## src/rtl/adder_arbiter.sv

```systemverilog
// Round-robin arbiter that time-shares one WIDTH-bit adder/subtractor among N requesters.
// Each granted operation runs IDLE -> CALC -> DONE, so one result is produced every 3 cycles.
module adder_arbiter #(
    parameter int unsigned WIDTH = 32,
    parameter int unsigned N     = 4
) (
    input  logic                   clk,
    input  logic                   reset,
    input  logic [N-1:0]           req,
    input  logic [N*WIDTH-1:0]     a_i,
    input  logic [N*WIDTH-1:0]     b_i,
    input  logic [N-1:0]           sub_i,
    output logic [N-1:0]           gnt,
    output logic [N-1:0]           done,
    output logic                   busy,
    output logic [$clog2(N)-1:0]   owner,
    output logic [WIDTH-1:0]       result,
    output logic                   carry,
    output logic                   overflow
);

    localparam int unsigned OW = $clog2(N);

    localparam logic [1:0] S_IDLE = 2'd0;
    localparam logic [1:0] S_CALC = 2'd1;
    localparam logic [1:0] S_DONE = 2'd2;

    logic [1:0]       r_state, w_state_nxt;
    logic [OW-1:0]    r_ptr, w_ptr_nxt;
    logic [OW-1:0]    r_owner, w_owner_nxt;
    logic [N-1:0]     r_gnt, w_gnt_nxt;
    logic [N-1:0]     r_done, w_done_nxt;
    logic             r_busy, w_busy_nxt;
    logic [WIDTH-1:0] r_opa, w_opa_nxt;
    logic [WIDTH-1:0] r_opb, w_opb_nxt;
    logic             r_op, w_op_nxt;
    logic [WIDTH-1:0] r_result, w_result_nxt;
    logic             r_carry, w_carry_nxt;
    logic             r_overflow, w_overflow_nxt;

    logic             w_found;
    logic [OW-1:0]    w_win;
    int unsigned      w_idx;
    logic [WIDTH-1:0] w_bop;
    logic [WIDTH:0]   w_sum;

    // Rotating-priority search: first set req bit at or above r_ptr, wrapping modulo N.
    always_comb begin
        w_found = 1'b0;
        w_win   = '0;
        w_idx   = 0;
        for (int unsigned k = 0; k < N; k++) begin
            w_idx = 32'(r_ptr) + k;
            if (w_idx >= N) begin
                w_idx = w_idx - N;
            end
            if (!w_found && req[OW'(w_idx)]) begin
                w_found = 1'b1;
                w_win   = OW'(w_idx);
            end
        end
    end

    // Shared adder; subtract is A + ~B + 1 so carry-out means "no borrow".
    always_comb begin
        w_bop = r_op ? ~r_opb : r_opb;
        w_sum = {1'b0, r_opa} + {1'b0, w_bop} + {{WIDTH{1'b0}}, r_op};
    end

    always_comb begin
        w_state_nxt    = r_state;
        w_ptr_nxt      = r_ptr;
        w_owner_nxt    = r_owner;
        w_gnt_nxt      = '0;
        w_done_nxt     = '0;
        w_busy_nxt     = r_busy;
        w_opa_nxt      = r_opa;
        w_opb_nxt      = r_opb;
        w_op_nxt       = r_op;
        w_result_nxt   = r_result;
        w_carry_nxt    = r_carry;
        w_overflow_nxt = r_overflow;
        case (r_state)
            S_IDLE: begin
                if (w_found) begin
                    w_state_nxt = S_CALC;
                    w_owner_nxt = w_win;
                    w_gnt_nxt   = N'(1) << w_win;
                    w_busy_nxt  = 1'b1;
                    w_opa_nxt   = a_i[w_win*WIDTH +: WIDTH];
                    w_opb_nxt   = b_i[w_win*WIDTH +: WIDTH];
                    w_op_nxt    = sub_i[w_win];
                end
            end
            S_CALC: begin
                w_state_nxt    = S_DONE;
                w_result_nxt   = w_sum[WIDTH-1:0];
                w_carry_nxt    = w_sum[WIDTH];
                w_overflow_nxt = (r_opa[WIDTH-1] == w_bop[WIDTH-1]) &&
                                 (w_sum[WIDTH-1] != r_opa[WIDTH-1]);
                w_done_nxt     = N'(1) << r_owner;
            end
            S_DONE: begin
                w_state_nxt = S_IDLE;
                w_busy_nxt  = 1'b0;
                w_ptr_nxt   = (r_owner == OW'(N-1)) ? '0 : r_owner + OW'(1);
            end
            default: begin
                w_state_nxt = S_IDLE;
                w_busy_nxt  = 1'b0;
            end
        endcase
    end

    always_ff @(posedge clk) begin
        if (reset) begin
            r_state    <= S_IDLE;
            r_ptr      <= '0;
            r_owner    <= '0;
            r_gnt      <= '0;
            r_done     <= '0;
            r_busy     <= 1'b0;
            r_opa      <= '0;
            r_opb      <= '0;
            r_op       <= 1'b0;
            r_result   <= '0;
            r_carry    <= 1'b0;
            r_overflow <= 1'b0;
        end else begin
            r_state    <= w_state_nxt;
            r_ptr      <= w_ptr_nxt;
            r_owner    <= w_owner_nxt;
            r_gnt      <= w_gnt_nxt;
            r_done     <= w_done_nxt;
            r_busy     <= w_busy_nxt;
            r_opa      <= w_opa_nxt;
            r_opb      <= w_opb_nxt;
            r_op       <= w_op_nxt;
            r_result   <= w_result_nxt;
            r_carry    <= w_carry_nxt;
            r_overflow <= w_overflow_nxt;
        end
    end

    assign gnt      = r_gnt;
    assign done     = r_done;
    assign busy     = r_busy;
    assign owner    = r_owner;
    assign result   = r_result;
    assign carry    = r_carry;
    assign overflow = r_overflow;

endmodule

```

## config.mk

```make
export PLATFORM = asap7
export DESIGN_NAME = adder_arbiter
export DESIGN_NICKNAME = d
export VERILOG_FILES = /design/src/rtl/adder_arbiter.sv
export SDC_FILE = /design/constraint.sdc
export NUM_CORES = 1
export LEC_CHECK = 0
export BUFFER_PORTS_ARGS = -buffer_cell BUFx2_ASAP7_75t_R
export CORE_ASPECT_RATIO = 0.6
export CORE_MARGIN = 3
export CORE_UTILIZATION = 45
export CORNER = BC
export CTS_CLUSTER_DIAMETER = 8
export CTS_CLUSTER_SIZE = 10
export DETAILED_ROUTE_END_ITERATION = 16
export PLACE_DENSITY = 0.7
export SYNTH_ARGS = -nofsm -noshare
export SYNTH_HDL_FRONTEND = slang
export SYNTH_SLANG_ARGS = --single-unit
```

## constraint.sdc

```tcl
# times in ps, capacitances in fF
create_clock -name clk -period 550 [get_ports clk]
set_clock_uncertainty 15 [all_clocks]
set_input_delay 55 -clock clk [delete_from_list [all_inputs] [get_ports clk]]
set_output_delay 55 -clock clk [all_outputs]
set_load 1 [all_outputs]
```

* Word level (Yosys, flattened, before mapping)
Index checks and enable logic that the tools add are counted.
** Operators by class
- Add/sub/neg operators :: 10
- Multipliers :: 0
- Div/mod/pow operators :: 0
- Order comparisons :: 9
- Equal/unequal tests :: 6
- Shift operators :: 4
- Muxes and demuxes :: 28
- Bitwise operators :: 4
- Reduce and logical (&&, ||, !) cells :: 12
** Operator list (number)
- $shiftx A128 B8 Y32 :: 2
- $add A32 B32 Y33 :: 1
- $add A33 B1 Y33 :: 1
- $mux W32 :: 1
- $not A32 Y32 :: 1
- $mux W2 :: 10
- $lt A2 B3 Y1 const B :: 5
- $bmux W1 S2 :: 5
- $mux W1 :: 10
- $ge A3 B3 Y1 const B :: 3
- $shl A1 B2 Y4 const A :: 2
- $sub A2 B1 Y2 const B :: 4
- $add A2 B2 Y3 const B :: 2
- $eq A2 B2 Y1 const B :: 2
- $logic_and A1 B1 Y1 :: 4
- $pmux W2 S2 :: 1
- $reduce_and A2 Y1 :: 2
- $add A2 B1 Y3 const B :: 1
- $ge A2 B3 Y1 const B :: 1
- $logic_not A1 Y1 :: 3
- $not A1 Y1 :: 3
- $reduce_or A3 Y1 :: 1
- $add A2 B1 Y2 const B :: 1
- $eq A2 B1 Y1 const B :: 1
- other kinds (6) :: 6
** Storage, ports and cells
- Flip-flop bits (word level) :: 114
- Bits in latches :: 0
- RAM bits :: 0
- Bits in read-only memories :: 0
- Input port bits :: 266
- Output and inout port bits :: 45
- Logic and storage cells :: 85
- Memories kept :: 0

* Depth between registers and ports, before layout
- Depth in word-level cells :: 16
- Mapped depth :: 14
- Mapped depth without buffers :: 12

* Worst setup path before layout
Ideal clock, no wire load.
- Path type :: reg2reg
- From :: register r_op
- To :: register r_result[30], in the netlist result[30]
- Setup time :: 5.9 ps
- Arrival :: 317.1 ps
- Data required time :: 529.1 ps
- Slack :: 211.9 ps
- Cell stages (with the launch flop) :: 15
- Path buffers :: 3
- Period minus slack after synthesis :: 338.1 ps
- Path through :: DFFHQNx1 > BUFx12f > INVx4 > BUFx2 > OA21x2 > FAx1 > OR2x2 > MAJx2 > AO21x1 > AO31x2 > AO21x1 > OA211x2 > BUFx6f > OR5x1 > AND4x2
** Between the ends
- Cells in the longest elaborated chain, start to end :: 3
** RTL lines
- start: declaration :: line 36 : logic r_op, w_op_nxt;
- start signal: assignment :: line 138 : r_op <= w_op_nxt;
- $mux W32 :: line 66 : w_bop = r_op ? ~r_opb : r_opb;
- $add A32 B32 Y33 :: line 67 : w_sum = {1'b0, r_opa} + {1'b0, w_bop} + {{WIDTH{1'b0}}, r_op};
- $add A33 B1 Y33 (*) :: line 67
- end signal: assignment :: line 139 : r_result <= w_result_nxt;
- end: declaration :: line 37 : logic [WIDTH-1:0] r_result, w_result_nxt;
Every way passes the cells marked *; elsewhere a longest branch is shown, timed or not.
A chain may end at the register's enable or synchronous reset.

* Worst setup path after layout
- From :: register r_op
- To :: register r_result[27], in the netlist result[27]
Same word-level chain as after synthesis.

==> flow_summary.ini <==
[worst_setup_path]
worstSetupPathType = reg -> reg
crit_chain = BUFx6f > OA211x2 > OA21x2 > OA21x2 > OR5x1 > AO21x1 > AO211x2 > NAND2x1 > AND4x1
worstSetupStartpointType = register
critPathMostFrequentCell = OA21x2
cp.arrival_ps = 460
critPathRequiredTime_ps = 581
endpoint_kind = register
crit_path_max_fanout = 63
slowest_stage = DFFHQNx2
critPathBufInv = 1
critical-path-top-delay-family = compound AO/OA/AOI/OAI gates
max_stage_delay_ps = 89

[synthesis]
ys.flop_type = DFFHQNx1
synth_top_area_share = 0.204
synth_largest_area_cell = DFFHQNx1
ys_seq_elements = 114
syn_area_um2 = 163
synth.yosys.seq_area_share = 0.204
syn_area_per_cell_um2 = 0.115
synth.net_count = 1680
async_flop_share = 0
ys_top_cells_by_area = DFFHQNx1, AND2x2, OA211x2
yosysWarnings = 1
synth_cell_types = 44
syn_inst = 1413

[routing]
via_per_inst = 7.68
avgRoutedWirePerCell_um = 2.81
final_antenna_net_count = 0
drc = 0
routed_wl_um = 4950
vias = 13500
dr.pass1.iters = 4
drtIter0Drc = 407

[placement]
hpwl_um = 4130
dp.cells = 1728
placedInstanceArea_um2 = 181
post-place-ws_ps = 145
gp_congestion = 0.597
numPortBuffers = 310

[finish]
fin_nets = 1908
areaGrowthSynthToFinish_pct = 15.4
stdcell_count = 1760
fillers = 1856
drive_gt1_frac = 0.604
antenna_cells = 0
fin_area_um2 = 188

[timing]
drv_slew = 0
relSlewSlack = 0.363
setup_ws_ps = 121
finalSetupTns_ps = 0
period_share = 0.780
tightest_slew_ps = 204
hold_violations = 0
rsz0062_at_grt = false
period_needed_ps = 429
fmax_mhz = 2330
setup_viol = 0

[clock_network]
cts.htree.levels = 4
cts_setup_buffers = 0
post_cts_resized = 0
insertion_delay_ps = 62
root_buffer = BUFx8
cts.reportedPaths.clkPinSlew_ps = 10
cts_buffers = 17
clkSinkCount = 114
holdBufCountCts = 0
clock_path_buffers = 2
cts_tree = done

[floorplan]
core_um2 = 351
die_x_um = 30.6
die-height_um = 20.7
rows = 53
dieArea_um2 = 634
io_pins = 311
start_util = 0.465

[power]
vdd_drop_max_mv = 4.41
leakagePower_nw = 132
power.density_mw_per_mm2 = 10300

[run_status]
status = completed

[grt]
grt_max_degree = 97
grt_pass1_vias = 12100
grt_first_pass_wirelength_um = 7100
grt-ovfl-total = 0
grtUsageTotal = 0.0900

[min_path]
worstHoldPathType = in -> reg

[job]
maxCapViolations = 0
==> flip-flops by register name, indices dropped and copies added, names as in the netlist <==
register  count
r_state       2
gnt           4
r_ptr         2
carry         1
result       32
r_opb        32
overflow      1
owner         2
r_opa        32
busy          1
r_op          1
done          4
==> cell type report <==
type | count | area (um^2) | share of cell area
well taps | 106 | 3.09 | 0.0164
flip-flops and latches | 114 | 33.3 | 0.177
clock inverters | 8 | 0.729 | 0.00387
clock buffers | 24 | 6.91 | 0.0367
repair buffers | 321 | 23.9 | 0.127
multi-input cells | 1084 | 116 | 0.615
inverters | 103 | 4.55 | 0.0242
==> logic make-up after synthesis <==
group,Yosys count,synth area share
compound gates,444,0.311
fa+ha+maj,4,0.00367
xor+xnor,102,0.102
flops,114,0.204
buf+inv,215,0.0868
simple gates,534,0.293
==> synth_stat cells, drive strengths merged (5+ instances only) <==
library cell / instances
AO21: 111
OA21: 109
XNOR2: 81
NAND2: 117
AOI21: 17
OR2: 55
AND3: 20
DFFHQN: 114
OAI21: 16
NOR3: 5
XOR2: 21
NOR2: 22
OA22: 8
AOI211: 5
OR4: 6
BUF: 112
AND2: 210
INV: 103
OA211: 139
OR3: 88
AND4: 6
OA31: 20
==> final timing paths <==
check                                        start                 endpoint  slack (ps)  cells after the start
worst max-delay path             r_op$_SDFFE_PP0P_  result[27]$_SDFFE_PP0P_         121                      9
worst min-delay path                         reset        busy$_SDFFE_PP0P_          15                      2
worst max register to register   r_op$_SDFFE_PP0P_  result[27]$_SDFFE_PP0P_         121                      9
worst min register to register  carry$_SDFFE_PP0P_       carry$_SDFFE_PP0P_          30                      1
==> report_power, final <==
part           total (mW)  internal, mW  leakage, nW  switching, mW
Combinational       0.940         0.529          106          0.411
Clock               0.539         0.368         7.47          0.171
Sequential          0.463         0.384         18.4         0.0792
Total                1.94          1.28          132          0.661
==> through the flow <==
step | total power, mW | hold slack [ps] | utilization
floorplan | 1.28 | 25.7 | -
global placement | 1.40 | 28.2 | 0.515
detailed placement | 1.40 | 28.6 | 0.515
CTS | 1.94 | 13.2 | 0.536
global route | 2.00 | 15.0 | 0.536
finish | 1.94 | 14.6 | 0.536
==> layout by cell type (no fill, tap or decap), types with 55 or more instances in the layout <==
| cell type | synthesis | routed |
|---|---|---|
| OA211x2 | 139 | 139 |
| NAND2x1 | 117 | 117 |
| BUFx2 | 96 | 312 |
| INVx1 | 102 | 102 |
| AO21x1 | 111 | 111 |
| OA21x2 | 109 | 109 |
| OR2x2 | 55 | 55 |
| AND2x2 | 209 | 209 |
| DFFHQNx1 | 114 | 113 |
| XNOR2x2 | 66 | 66 |
| OR3x1 | 88 | 88 |
==> routing by layer <==
| layer | up-vias | global-route usage | part of all wire | routed length, um |
|---|---|---|---|---|
| M1 | 5259 | - | - | - |
| M2 | 7087 | 0.208 | 0.39 | 1930 |
| M3 | 981 | 0.122 | 0.33 | 1660 |
| M4 | 197 | 0.0793 | 0.20 | 971 |
| M5 | 0 | 0.0436 | 0.079 | 390 |
| M6 | 0 | 0 | 0 | 0 |
| M7 | - | 0 | 0 | 0 |
No activity file was read; power rests on OpenSTA's default activity.
